===== src/rtl/timer_bank_pkg.sv =====
// Register map, CTRL bit positions and window helpers shared by the timer bank
// top level and its channels.
package timer_bank_pkg;

  localparam int REGS_PER_CH = 4;

  localparam logic [1:0] OFF_CTRL   = 2'd0;
  localparam logic [1:0] OFF_RELOAD = 2'd1;
  localparam logic [1:0] OFF_COUNT  = 2'd2;
  localparam logic [1:0] OFF_STATUS = 2'd3;

  localparam int CTRL_EN  = 0;
  localparam int CTRL_PER = 1;
  localparam int CTRL_IEN = 2;
  localparam int CTRL_W   = 3;

  // The shared PRESC register sits immediately after the last channel block.
  function automatic logic [15:0] presc_off(input int n_ch);
    return 16'(REGS_PER_CH * n_ch);
  endfunction

endpackage


===== src/rtl/timer_channel.sv =====
// One down-counting timer channel: CTRL/RELOAD/COUNT registers plus a sticky
// pending flag, advanced by the shared prescaler tick.
module timer_channel
  import timer_bank_pkg::*;
#(
  parameter int CNT_W = 16
) (
  input  logic              clk,
  input  logic              reset,
  input  logic              tick_i,
  input  logic              ctrl_we_i,
  input  logic              reload_we_i,
  input  logic              pend_clr_i,
  input  logic [15:0]       wdata_i,
  output logic [CTRL_W-1:0] ctrl_o,
  output logic [CNT_W-1:0]  reload_o,
  output logic [CNT_W-1:0]  count_o,
  output logic              pend_o
);

  logic [CTRL_W-1:0] ctrl_q, ctrl_d;
  logic [CNT_W-1:0]  reload_q, reload_d;
  logic [CNT_W-1:0]  count_q, count_d;
  logic              pend_q, pend_d;
  logic              run_s, expire_s, en_rise_s;

  // Next-state: enable edge and idle RELOAD writes load COUNT ahead of any tick.
  always_comb begin
    ctrl_d    = ctrl_q;
    reload_d  = reload_q;
    count_d   = count_q;
    pend_d    = pend_q;
    run_s     = tick_i & ctrl_q[CTRL_EN];
    expire_s  = run_s & (count_q == '0);
    en_rise_s = ctrl_we_i & wdata_i[CTRL_EN] & ~ctrl_q[CTRL_EN];

    if (en_rise_s) begin
      count_d = reload_q;
    end else if (reload_we_i && !ctrl_q[CTRL_EN]) begin
      count_d = wdata_i[CNT_W-1:0];
    end else if (expire_s) begin
      count_d = ctrl_q[CTRL_PER] ? reload_q : count_q;
    end else if (run_s) begin
      count_d = count_q - CNT_W'(1'b1);
    end else begin
      count_d = count_q;
    end

    if (ctrl_we_i) begin
      ctrl_d = wdata_i[CTRL_W-1:0];
    end else if (expire_s && !ctrl_q[CTRL_PER]) begin
      ctrl_d = {ctrl_q[CTRL_IEN], ctrl_q[CTRL_PER], 1'b0};
    end else begin
      ctrl_d = ctrl_q;
    end

    if (reload_we_i) begin
      reload_d = wdata_i[CNT_W-1:0];
    end else begin
      reload_d = reload_q;
    end

    // Expiry beats a same-edge write-1-to-clear so no event is lost.
    if (expire_s) begin
      pend_d = 1'b1;
    end else if (pend_clr_i) begin
      pend_d = 1'b0;
    end else begin
      pend_d = pend_q;
    end
  end

  // Channel state registers.
  always_ff @(posedge clk or negedge reset) begin
    if (!reset) begin
      ctrl_q   <= '0;
      reload_q <= '0;
      count_q  <= '0;
      pend_q   <= 1'b0;
    end else begin
      ctrl_q   <= ctrl_d;
      reload_q <= reload_d;
      count_q  <= count_d;
      pend_q   <= pend_d;
    end
  end

  assign ctrl_o   = ctrl_q;
  assign reload_o = reload_q;
  assign count_o  = count_q;
  assign pend_o   = pend_q;

endmodule


===== src/rtl/timer_bank.sv =====
// Memory-mapped bank of N_CH down-counting timers sharing one prescaler; decodes
// the bus window, muxes read data and packs the masked pending flags into irq.
module timer_bank
  import timer_bank_pkg::*;
#(
  parameter int          N_CH      = 4,
  parameter int          IRQ_W     = 8,
  parameter int          CNT_W     = 16,
  parameter logic [15:0] BASE_ADDR = 16'hFF00,
  parameter logic [15:0] PRESC_RST = 16'd0
) (
  input  logic             clk,
  input  logic             reset,
  input  logic             we,
  input  logic             oe,
  input  logic [15:0]      addr,
  input  logic [15:0]      wdata,
  output logic [15:0]      rdata,
  output logic             hit,
  output logic [IRQ_W-1:0] irq
);

  localparam logic [15:0] PRESC_OFF = presc_off(N_CH);

  logic [15:0]            off_s;
  logic                   presc_sel_s;
  logic                   tick_s;
  logic [15:0]            presc_q, presc_d;
  logic [15:0]            pcnt_q, pcnt_d;
  logic [N_CH-1:0]        pend_s;
  logic [N_CH-1:0]        ien_s;
  logic [N_CH-1:0][15:0]  word_s;
  logic [15:0]            rd_s;

  assign off_s       = addr - BASE_ADDR;
  assign hit         = (addr >= BASE_ADDR) && (off_s <= PRESC_OFF);
  assign presc_sel_s = hit && (off_s == PRESC_OFF);
  assign tick_s      = (pcnt_q == presc_q);

  // Prescaler next-state; a PRESC write restarts the tick phase.
  always_comb begin
    presc_d = presc_q;
    pcnt_d  = pcnt_q;
    if (we && presc_sel_s) begin
      presc_d = wdata;
      pcnt_d  = 16'h0000;
    end else if (tick_s) begin
      pcnt_d  = 16'h0000;
    end else begin
      pcnt_d  = pcnt_q + 16'h0001;
    end
  end

  // Prescaler registers.
  always_ff @(posedge clk or negedge reset) begin
    if (!reset) begin
      presc_q <= PRESC_RST;
      pcnt_q  <= 16'h0000;
    end else begin
      presc_q <= presc_d;
      pcnt_q  <= pcnt_d;
    end
  end

  for (genvar g = 0; g < N_CH; g++) begin : g_ch
    logic              sel_s;
    logic [CTRL_W-1:0] ctrl_s;
    logic [CNT_W-1:0]  reload_s;
    logic [CNT_W-1:0]  count_s;

    assign sel_s = hit && (off_s[15:2] == 14'(g));

    timer_channel #(.CNT_W(CNT_W)) u_ch (
      .clk         (clk),
      .reset       (reset),
      .tick_i      (tick_s),
      .ctrl_we_i   (we && sel_s && (off_s[1:0] == OFF_CTRL)),
      .reload_we_i (we && sel_s && (off_s[1:0] == OFF_RELOAD)),
      .pend_clr_i  (we && sel_s && (off_s[1:0] == OFF_STATUS) && wdata[0]),
      .wdata_i     (wdata),
      .ctrl_o      (ctrl_s),
      .reload_o    (reload_s),
      .count_o     (count_s),
      .pend_o      (pend_s[g])
    );

    assign ien_s[g]  = ctrl_s[CTRL_IEN];
    assign word_s[g] = (off_s[1:0] == OFF_CTRL)   ? 16'(ctrl_s)   :
                       (off_s[1:0] == OFF_RELOAD) ? 16'(reload_s) :
                       (off_s[1:0] == OFF_COUNT)  ? 16'(count_s)  :
                                                    {15'h0000, pend_s[g]};
  end

  // Read mux: at most one channel index matches, so an OR-select suffices.
  always_comb begin
    rd_s = 16'h0000;
    if (oe && presc_sel_s) begin
      rd_s = presc_q;
    end else if (oe && hit) begin
      for (int i = 0; i < N_CH; i++) begin
        rd_s = rd_s | (word_s[i] & {16{off_s[15:2] == 14'(i)}});
      end
    end else begin
      rd_s = 16'h0000;
    end
  end

  assign rdata = rd_s;
  assign irq   = IRQ_W'(pend_s & ien_s);

endmodule


===== config.mk =====
export PLATFORM = ihp-sg13g2
export DESIGN_NAME = timer_bank
export DESIGN_NICKNAME = d
export VERILOG_FILES = /design/src/rtl/timer_bank_pkg.sv /design/src/rtl/timer_channel.sv /design/src/rtl/timer_bank.sv
export SDC_FILE = /design/constraint.sdc
export NUM_CORES = 1
export LEC_CHECK = 0
export ABC_CLOCK_PERIOD_IN_PS = 1700
export BUFFER_PORTS_ARGS = -buffer_cell sg13g2_buf_4
export CAP_MARGIN = 30
export CORE_MARGIN = 25
export CORE_UTILIZATION = 55
export DETAILED_ROUTE_END_ITERATION = 16
export PLACE_DENSITY_LB_ADDON = 0.08
export SLEW_MARGIN = 20
export SYNTH_ARGS = -nofsm -noshare
export SYNTH_HDL_FRONTEND = slang
export SYNTH_SLANG_ARGS = --single-unit

===== constraint.sdc =====
create_clock -name clk -period 1.7 [get_ports clk]
set_input_delay 0.17 -clock clk [delete_from_list [all_inputs] [get_ports clk]]
set_output_delay 0.17 -clock clk [all_outputs]
set_load 0.01 [all_outputs]

==> results of run 1 <==
-- worst reg2reg max path, stage delays in order, from the launching register on --
cell	delay, ns
dfrbpq_1	0.23
xnor2_1	0.12
nand4_1	0.16
nor4_2	0.20
buf_8	0.14
buf_4	0.12
buf_2	0.09
nand3_1	0.11
a22oi_1	0.11
o21ai_1	0.11
mux2_1	0.14
-- how the worst max path moves through the flow --
stage	to	slack (ns)
6_report	rdata[11]	-0.02
5_1_grt	rdata[12]	-0.07
4_1_cts	rdata[0]	-0.02
3_5_place_dp	rdata[8]	-0.19
3_3_place_gp	rdata[8]	-0.17
2_1_floorplan	rdata[11]	0.14
-- area by class of cell --
class                      count  share of cell area, %
clock buffer                  49                   6.14
clock inverter                16                  0.355
inverter                      44                  0.977
multi-input combinational    964                   42.5
sequential                   176                   35.2
tie                            4                  0.118
timing repair buffer         348                   14.7
-- metal layers --
layer   routed length [um]  part of all wire (%)  up-vias
Metal5                   7                 0.013        -
Metal4                4960                   9.0        2
Metal3               24100                    44      553
Metal2               26300                    47     5271
Metal1                   -                     -     5321
-- synth_stat cells, types with 20 or more instances --
cell type	count
inv_1	44
nor3_1	34
buf_2	37
and2_1	24
nor4_1	20
dfrbpq_1	176
buf_1	98
nor2_1	83
nor2b_1	25
nand3_1	45
xnor2_1	40
o21ai_1	191
nand2b_1	33
a21oi_1	42
mux2_1	94
nand2_1	119
a22oi_1	82
-- per-stage QoR --
step                power (mW)  instances  utilization [%]  hold slack (ns)
CTS                       12.3       1588             66.6          0.00295
detailed placement        8.11       1512             61.6            0.292
floorplan                 7.49       1341                -            0.266
global placement          8.08       1512             61.6            0.286
finish                    12.4       1601             67.4           0.0366
global route              12.8       1601             67.4          0.00811
-- registers in the layout, indices dropped and copies added, names as in the netlist --
register and flops:
g_ch.u_ch.ctrl_o 12, g_ch.u_ch.count_o 64, pcnt_q 16, presc_q 16
g_ch.u_ch.reload_o 64, g_ch.u_ch.pend_o 4
-- power by group through the flow --
stage | Clock [mW] | Sequential (mW) | Combinational, mW
after floorplan | 0 | 6.23 | 1.26
after global placement | 0 | 6.32 | 1.76
after detailed placement | 0 | 6.32 | 1.79
after CTS | 4.24 | 6.27 | 1.81
after global routing | 4.44 | 6.31 | 2.03
final | 4.23 | 6.29 | 1.87
-- cells by family after synthesis --
kind of cell	count (synthesis)
AOI/OAI and AO/OA	335
xor gates and xnor gates	56
buffers and inverters	197
DFF	176
muxes	98
other	1
and+or+nand+nor	475
-- repair_timing --
action	4_1_cts	5_1_grt
endpoints found under the hold margin	6	3
gates resized for setup	16	31
hold buffers	6	1
pin swaps	11	28
setup buffers	6	12
endpoints found under the setup margin	27	64
==> results.toml, run 1 <==
[timing]
slew_headroom_pct = 85.8
rsz0062_at_grt = "true"
tns_ns = -0.0233
final.setup.worst_slack_ns = -0.0233
fanout_violations = 1
drv_slew = 0
period_share_pct = 101
fmax_ghz = 0.580
hold_viol = 0
fin_skew_ns = 0.00717
layout_min_cycle_time_ns = 1.72
setup-violations-final = 1
worst_pin_slew_ns = 0.357

[worst_setup_path]
slowest_stage = "o21ai_1"
reg2reg_depth = 10
cp_data_required_time_ns = 1.53
path_common_cell = "buf_4"
crit_start = "addr[14]"
crit_family = "buffers and inverters"
cpPeakStageDelay_ns = 0.27
worst_r2r_startpoint = "presc_q[7]"
worstPathArrival_ns = 1.55
critPathCaptureType = "output port"
rrSetupSlack_ns = 0.07
path_class = "primary input to output port"
cp-start-kind = "primary input"
path_buf_inv = 5
reg2reg_to = "g_ch[1].u_ch.count_o[14]"
crit_chain = "buf_4 -> nand3_1 -> or4_1 -> buf_4 -> buf_8 -> or2_1 -> buf_4 -> o21ai_1 -> a221oi_1 -> a21oi_1 -> buf_4"
worst-path-stages = 11
cp_max_fo = 7

[layout]
multi_input_area_mm2 = 0.0104
final_layout_size_suffix_gt1_share_pct = 14.7
final_cell_mix = "buf_1, o21ai_1, dfrbpq_1, nand2_1, mux2_1"
register_area_mm2 = 0.00863
finalNetCount = 1623
final_area_mm2 = 0.0245
n_antenna_cell = 0
final_common_cell = "buf_1"
fillers = 1825
area_growth_pct = 19.5

[power_and_ir_drop]
p_sw_mw = 2.73
switching_share_pct = 22.0
power_density_mw_per_mm2 = 506
intPower_mw = 9.66
p_seq_share_pct = 50.8
power.share.clock_pct = 34.2
p_comb_share_pct = 15.1
leakage_nw = 901
vdd_drop_max_uv = 8090

[global_route]
antenna_found_initial = 0
grt_max_degree = 17
busiest_layer = "Metal2"
grt_remaining_overflow = 0
grt_pass1_vias = 10800
grt_usage_pct = 12.3
metal4_usage_pct = 1.40
grt_pass1_wl_um = 81700
grt_util_metal2_pct = 30.1
use_metal3_pct = 19.2

[cts]
clkTransAtPathRegs_ns = 0.03
numCtsBuffers = 49
clockBufferDepth = 3
cts_tree = "done"
clk_latency_ns = 0.38
h-tree-depth = 5
cts-root-buf = "buf_8"
clock-sinks = 176

[placement]
hpwlAfterDp_um = 43200
portBuffers = 56
place_congestion = 0.562
preCtsSetupSlack_ns = -0.195
placed_cell_area_mm2 = 0.0224

[yosys]
avgSynthCellArea_um2 = 15.3
ys_top_cells_by_area = "dfrbpq_1, o21ai_1, mux2_1"
synth_seq_cells = 176
synth_comb_area_leader = "simple AND/OR/NAND/NOR gates"
ys.warnings.count = 1
netlist.area_leader.share_pct = 42.0
ys_seq_area_share_pct = 42.0
yosys.area_share.xor_xnor_pct = 3.96
synth_compound_gate_area_share_pct = 16.0
netlist_area_mm2 = 0.0205
synth.distinct_cells = 35
synth.area.mux_share_pct = 9.06
syn_inst = 1338
synth_top_cell_by_area = "dfrbpq_1"
synthSimpleGateAreaFrac_pct = 21.1
synth_top_flop_cell = "dfrbpq_1"

[detailed_routing]
vias_per_cell = 6.96
dr.pass1.iters = 4
routed_wl_um = 55300
drtAntennaViolNets = 0
num_vias = 11100
wl_per_cell_um = 34.6
drc_errors = 0
drtIter0Drc = 1045

[worst_hold_path]
min_path_type = "primary input to async pin"

[floorplan]
core_mm2 = 0.0364
rows = 50
nWellTaps = 0
die-width_um = 243
die_h_um = 243
io_pins = 61
die_area_mm2 = 0.0591
start_util_pct = 56.4

[run]
cap_violations = 0

[status]
violations = "max-fanout violations, negative setup slack"
status = "finished with violations"
(Power assumes the default switching activity.)
==> run 2, diff against run 1 <==
--- a/config.mk
+++ b/config.mk
@@ -5,8 +5,9 @@
 export SDC_FILE = /design/constraint.sdc
 export NUM_CORES = 1
 export LEC_CHECK = 0
+export ABC_AREA = 1
 export ABC_CLOCK_PERIOD_IN_PS = 1700
-export BUFFER_PORTS_ARGS = -buffer_cell sg13g2_buf_4
+export BUFFER_PORTS_ARGS = -buffer_cell sg13g2_buf_2
 export CAP_MARGIN = 30
 export CORE_MARGIN = 25
 export CORE_UTILIZATION = 55
==> results.toml, run 2 <==
[status]
status = "finished with violations"
violations = "max-fanout violations, negative setup slack"

[detailed_routing]
num_vias = 13300
drtAntennaViolNets = 0
drtIter0Drc = 1216
wl_per_cell_um = 28.8
vias_per_cell = 6.20
routed_wl_um = 61600
drc_errors = 0
dr.pass1.iters = 5

[yosys]
synthSimpleGateAreaFrac_pct = 34.9
synth_compound_gate_area_share_pct = 13.3
syn_inst = 1645
synth_top_cell_by_area = "dfrbpq_1"
ys.warnings.count = 1
synth_top_flop_cell = "dfrbpq_1"
netlist_area_mm2 = 0.0209
synth.distinct_cells = 31
synth_commonest_cells = "nand2_1, nor2_1, dfrbpq_1"
synth.area.mux_share_pct = 0
ys_seq_area_share_pct = 41.3
synth_comb_area_leader = "simple AND/OR/NAND/NOR gates"
yosys.cell_count.top_type = "nand2_1"
avgSynthCellArea_um2 = 12.7
ys_top_cells_by_area = "dfrbpq_1, nand2_1, nor2_1"
synth_seq_cells = 176
yosys.area_share.xor_xnor_pct = 2.64
netlist.area_leader.share_pct = 41.3

[worst_hold_path]
min_path_type = "primary input to flop"
hold_path_depth = 3
hold_start = "wdata[5]"

[global_route]
grt_pass1_vias = 12400
grt_max_degree = 17
antenna_found_initial = 0
grt_remaining_overflow = 0
grt_usage_pct = 12.7
grt_pass1_wl_um = 88300

[worst_setup_path]
cp-start-kind = "primary input"
cp_max_fo = 7
path_class = "primary input to flop"
crit_start = "addr[11]"
cp_data_required_time_ns = 1.95
worst_r2r_startpoint = "g_ch[3].u_ch.count_o[3]"
reg2reg_depth = 16
critPathCaptureType = "flop"
worstPathArrival_ns = 2.28

[placement]
preCtsSetupSlack_ns = -0.269
placed_cell_area_mm2 = 0.0239
portBuffers = 56
place_congestion = 0.548
hpwlAfterDp_um = 44900

[timing]
drv_slew = 0
setup-violations-final = 82
final.setup.worst_slack_ns = -0.329
hold_viol = 0
fmax_ghz = 0.493
slew_headroom_pct = 83.7
fanout_violations = 1
worst_pin_slew_ns = 0.408
tns_ns = -16.32
period_share_pct = 119
fin_skew_ns = 0.00656
layout_min_cycle_time_ns = 2.03
rsz0062_at_grt = "true"

[cts]
h-tree-depth = 5
cts_tree = "done"
clockBufferDepth = 3
clkTransAtPathRegs_ns = 0.03
clock-sinks = 176
numCtsBuffers = 49
cts-root-buf = "buf_8"
clk_latency_ns = 0.37

[floorplan]
die_area_mm2 = 0.0599
die_h_um = 245
start_util_pct = 55.8
die-width_um = 245
core_mm2 = 0.0374
nWellTaps = 0
io_pins = 61
rows = 51

[layout]
n_antenna_cell = 0
final_cell_mix = "buf_1, nand2_1, nand2_2, nor2_1, dfrbpq_1"
final_area_mm2 = 0.0280
final_common_cell = "buf_1"
fillers = 1710
area_growth_pct = 33.9
multi_input_area_mm2 = 0.0115
final_core_util_pct = 74.8
register_area_mm2 = 0.00864
final_layout_size_suffix_gt1_share_pct = 25.2
finalNetCount = 2159

[power_and_ir_drop]
total_power_mw = 10.4
power_density_mw_per_mm2 = 370
vdd_drop_max_uv = 9180
leakage_nw = 801

[run]
cap_violations = 0
==> run 2: cell types whose count changed in the layout (fill, tap and decap cells not counted), sizes merged, moves of 18 or more <==
cell	delta
a21oi	+66
a22oi	-47
and2	-22
buf	+167
inv	+102
mux2	-94
nand2	+353
nand3	+50
nor2	+145
nor4	-22
o21ai	-74
xnor2	-18
==> run 2: cells by family (layout without fill, tap and decap cells) <==
| family | after synthesis | in the layout |
|---|---|---|
| flip-flops | 176 | 176 |
| AO/OA/AOI/OAI | 284 | 284 |
| AND/OR/NAND/NOR | 915 | 915 |
| XOR/XNOR | 38 | 38 |
| buffers and inverters | 231 | 720 |
| other | 1 | 4 |
==> run 2: what timing repair did <==
action	CTS	global route
gates resized for setup	157	164
setup endpoints to repair	74	93
setup buffers	70	46
endpoints found under the hold margin	1	0
hold buffers	1	0
pin swaps	64	54
==> run 2: worst paths after layout <==
kind | end | slack (ns)
min in group asynchronous | g_ch[1].u_ch.count_o[11] | 0.20
setup / recovery | g_ch[2].u_ch.count_o[8] | -0.33
hold / removal | g_ch[2].u_ch.reload_o[5] | 0.05
max in group asynchronous | g_ch[3].u_ch.count_o[12] | 1.02
setup reg to reg | g_ch[3].u_ch.count_o[3] | -0.21
hold reg to reg | pcnt_q[0] | 0.28
==> run 2: layout make-up <==
class                   instances  area share [%]
flip-flops and latches        176            30.9
repair buffers                509            19.0
clock inverters                16           0.312
multi-input cells            1237            41.3
inverters                     146            3.06
tie cells                       4           0.104
clock buffers                  49            5.38
==> run 2: routing by layer <==
layer / vias to the layer above / wire (um) / track usage (%)
Metal3: 688 / 26500 / 20.4
Metal4: 52 / 5920 / 1.77
Metal1: 6453 / - / -
Metal5: - / 577 / 0.176
Metal2: 6066 / 28700 / 29.5
==> run 2: worst max-delay path, stage by stage <==
cell and delay (ns):
buf_2 0.07, nand2_1 0.11, nor3_2 0.13, nand3_1 0.19, buf_4 0.13, buf_8 0.07
nor3_2 0.12, buf_2 0.12, nand2_2 0.06, buf_1 0.08, buf_1 0.07, buf_1 0.06
buf_1 0.07, nor2_2 0.08, inv_1 0.06, nor2_2 0.06, nand2_2 0.06, nand3_1 0.06
nand2_2 0.13, buf_8 0.13, buf_8 0.08, nor2_2 0.06, nand2_2 0.07, nand2_2 0.03
==> run 2: per-stage QoR <==
step	hold slack, ns	cells
after global routing	0.0189	2137
after floorplan	0.267	1648
after detailed placement	0.281	1972
after global placement	0.280	1972
final	0.0489	2137
after CTS	0.0171	2103
==> run 2: report_power, final <==
part / internal, mW / switching, mW / total [mW]
clock: 2.82 / 1.44 / 4.27
sequential: 5.62 / 0.0333 / 5.66
combinational: 0.150 / 0.278 / 0.428
==> run 3, diff against run 2 <==
--- a/config.mk
+++ b/config.mk
@@ -6,7 +6,7 @@
 export NUM_CORES = 1
 export LEC_CHECK = 0
 export ABC_AREA = 1
-export ABC_CLOCK_PERIOD_IN_PS = 1700
+export ABC_CLOCK_PERIOD_IN_PS = 1720
 export BUFFER_PORTS_ARGS = -buffer_cell sg13g2_buf_2
 export CAP_MARGIN = 30
 export CORE_MARGIN = 25
==> constraint.sdc (replaced) <==
create_clock -name clk -period 1.72 [get_ports clk]
set_input_delay 0.172 -clock clk [delete_from_list [all_inputs] [get_ports clk]]
set_output_delay 0.172 -clock clk [all_outputs]
set_load 0.01 [all_outputs]
==> results.toml, run 3 (synthesis gave the netlist of run 2 again) <==
[cts]
clockBufferDepth = 3
cts-root-buf = "buf_8"
clkTransAtPathRegs_ns = 0.03
cts_tree = "done"
numCtsBuffers = 49
clock-sinks = 176
h-tree-depth = 5
clk_latency_ns = 0.38

[floorplan]
die_area_mm2 = 0.0599
nWellTaps = 0
die-width_um = 245
rows = 51
die_h_um = 245
core_mm2 = 0.0374
io_pins = 61
start_util_pct = 55.8

[worst_setup_path]
cp_max_fo = 6
reg2reg_depth = 13
worstPathArrival_ns = 2.12
crit_family = "simple AND/OR/NAND/NOR gates"
cpPeakStageDelay_ns = 0.18
crit_chain = "nor2_2 -> nand4_1 -> nor3_2 -> nand3_1 -> nor3_2 -> nand3_1 -> nor3_2 -> nand4_1 -> nand2_2 -> buf_8 -> buf_16 -> nand2_1 -> nand2_1"
worst-path-stages = 13
path_class = "flop to flop"
path_common_cell = "nor3_2"
cp-start-kind = "flop"
path_buf_inv = 2
critPathCaptureType = "flop"
slowest_stage = "dfrbpq_2"
cp_data_required_time_ns = 1.97

[global_route]
grt_max_degree = 17
antenna_found_initial = 0
grt_pass1_vias = 12600
grt_usage_pct = 12.5
grt_remaining_overflow = 0
grt_pass1_wl_um = 87800

[timing]
tns_ns = -4.89
fin_skew_ns = 0.00576
worst_pin_slew_ns = 0.407
final.setup.worst_slack_ns = -0.152
period_share_pct = 109
slew_headroom_pct = 83.8
hold_ws_ns = 0.0394
fmax_ghz = 0.534
hold_viol = 0
fanout_violations = 1
setup-violations-final = 76
layout_min_cycle_time_ns = 1.87
drv_slew = 0
rsz0062_at_grt = "true"

[detailed_routing]
wl_metal4_um = 4580
dr.pass1.iters = 5
drc_errors = 0
num_vias = 13000
drtAntennaViolNets = 0
routed_wl_um = 59300
wl_per_cell_um = 28.0
drtIter0Drc = 1094
wl_metal2_um = 27500
route.metal3.wl_um = 27000
vias_per_cell = 6.16

[power_and_ir_drop]
power_density_mw_per_mm2 = 372
leakage_nw = 815
vdd_drop_max_uv = 10100

[layout]
finalNetCount = 2139
area_growth_pct = 31.5
final_area_mm2 = 0.0275
final_cell_mix = "nand2_1, buf_1, dfrbpq_1, nor2_1, inv_1"
stdcell_count = 2117
fillers = 1761
final_common_cell = "nand2_1"
n_antenna_cell = 0
final_layout_size_suffix_gt1_share_pct = 22.9

[placement]
place_congestion = 0.553
hpwlAfterDp_um = 44800
placed_cell_area_mm2 = 0.0237
portBuffers = 56
dp_cells = 1956

[worst_hold_path]
min_path_type = "primary input to flop"
hold_path_depth = 3

[status]
status = "finished with violations"
violations = "max-fanout violations, negative setup slack"

[run]
cap_violations = 0
-- run 3: layer usage --
metal	GRT usage [%]	part of all wire, %
Metal2	29.2	46
Metal3	20.9	46
Metal4	1.04	7.7
Metal5	0	0.30
-- run 3: where the power goes --
part | switching, mW | internal (mW)
sequential | 0.0312 | 5.56
combinational | 0.273 | 0.155
clock | 1.41 | 2.79
total | 1.72 | 8.50
-- run 3: tightest hold or removal path: cells and delay by family --
family,cells,cell delay [ns]
buffers and inverters,1,0.11
AOI/OAI and AO/OA,1,0.04
and+or+nand+nor,1,0.06
-- run 3: final cells by class --
| cell class | count | area, um^2 | area share [%] |
|---|---|---|---|
| tie | 4 | 29.0 | 0.106 |
| multi-input combinational | 1237 | 11400 | 41.6 |
| timing repair buffer | 489 | 4920 | 17.9 |
| clock buffer | 49 | 1500 | 5.48 |
| clock inverter | 16 | 87.1 | 0.317 |
| inverter | 146 | 853 | 3.11 |
| sequential | 176 | 8640 | 31.5 |
-- run 3: what timing repair did --
item	4_1_cts	5_1_grt
endpoints found under the hold margin	1	0
endpoints found under the setup margin	64	90
hold buffers	1	0
pin swaps	19	85
gates resized for setup	83	202
setup buffers	77	39
-- run 3: worst paths after layout --
path,slack [ns],start,to
worst min-delay path,0.04,wdata[1],g_ch[3].u_ch.ctrl_o[1]
min in group asynchronous,0.09,reset,g_ch[0].u_ch.count_o[12]
worst max register to register,-0.15,g_ch[2].u_ch.count_o[1],g_ch[2].u_ch.count_o[15]
worst min register to register,0.28,pcnt_q[0],pcnt_q[0]
worst max-delay path,-0.15,g_ch[2].u_ch.count_o[1],g_ch[2].u_ch.count_o[15]
max in group asynchronous,1.06,reset,g_ch[1].u_ch.reload_o[3]
-- run 3: per-stage QoR --
step / power, mW / setup slack (ns) / util [%]
4_1_cts: 10.2 / -0.0363 / 70.3
5_1_grt: 10.4 / -0.297 / 73.4
2_1_floorplan: 5.78 / -0.127 / -
6_report: 10.2 / -0.152 / 73.4
3_3_place_gp: 6.02 / -0.172 / 63.3
3_5_place_dp: 6.02 / -0.233 / 63.3
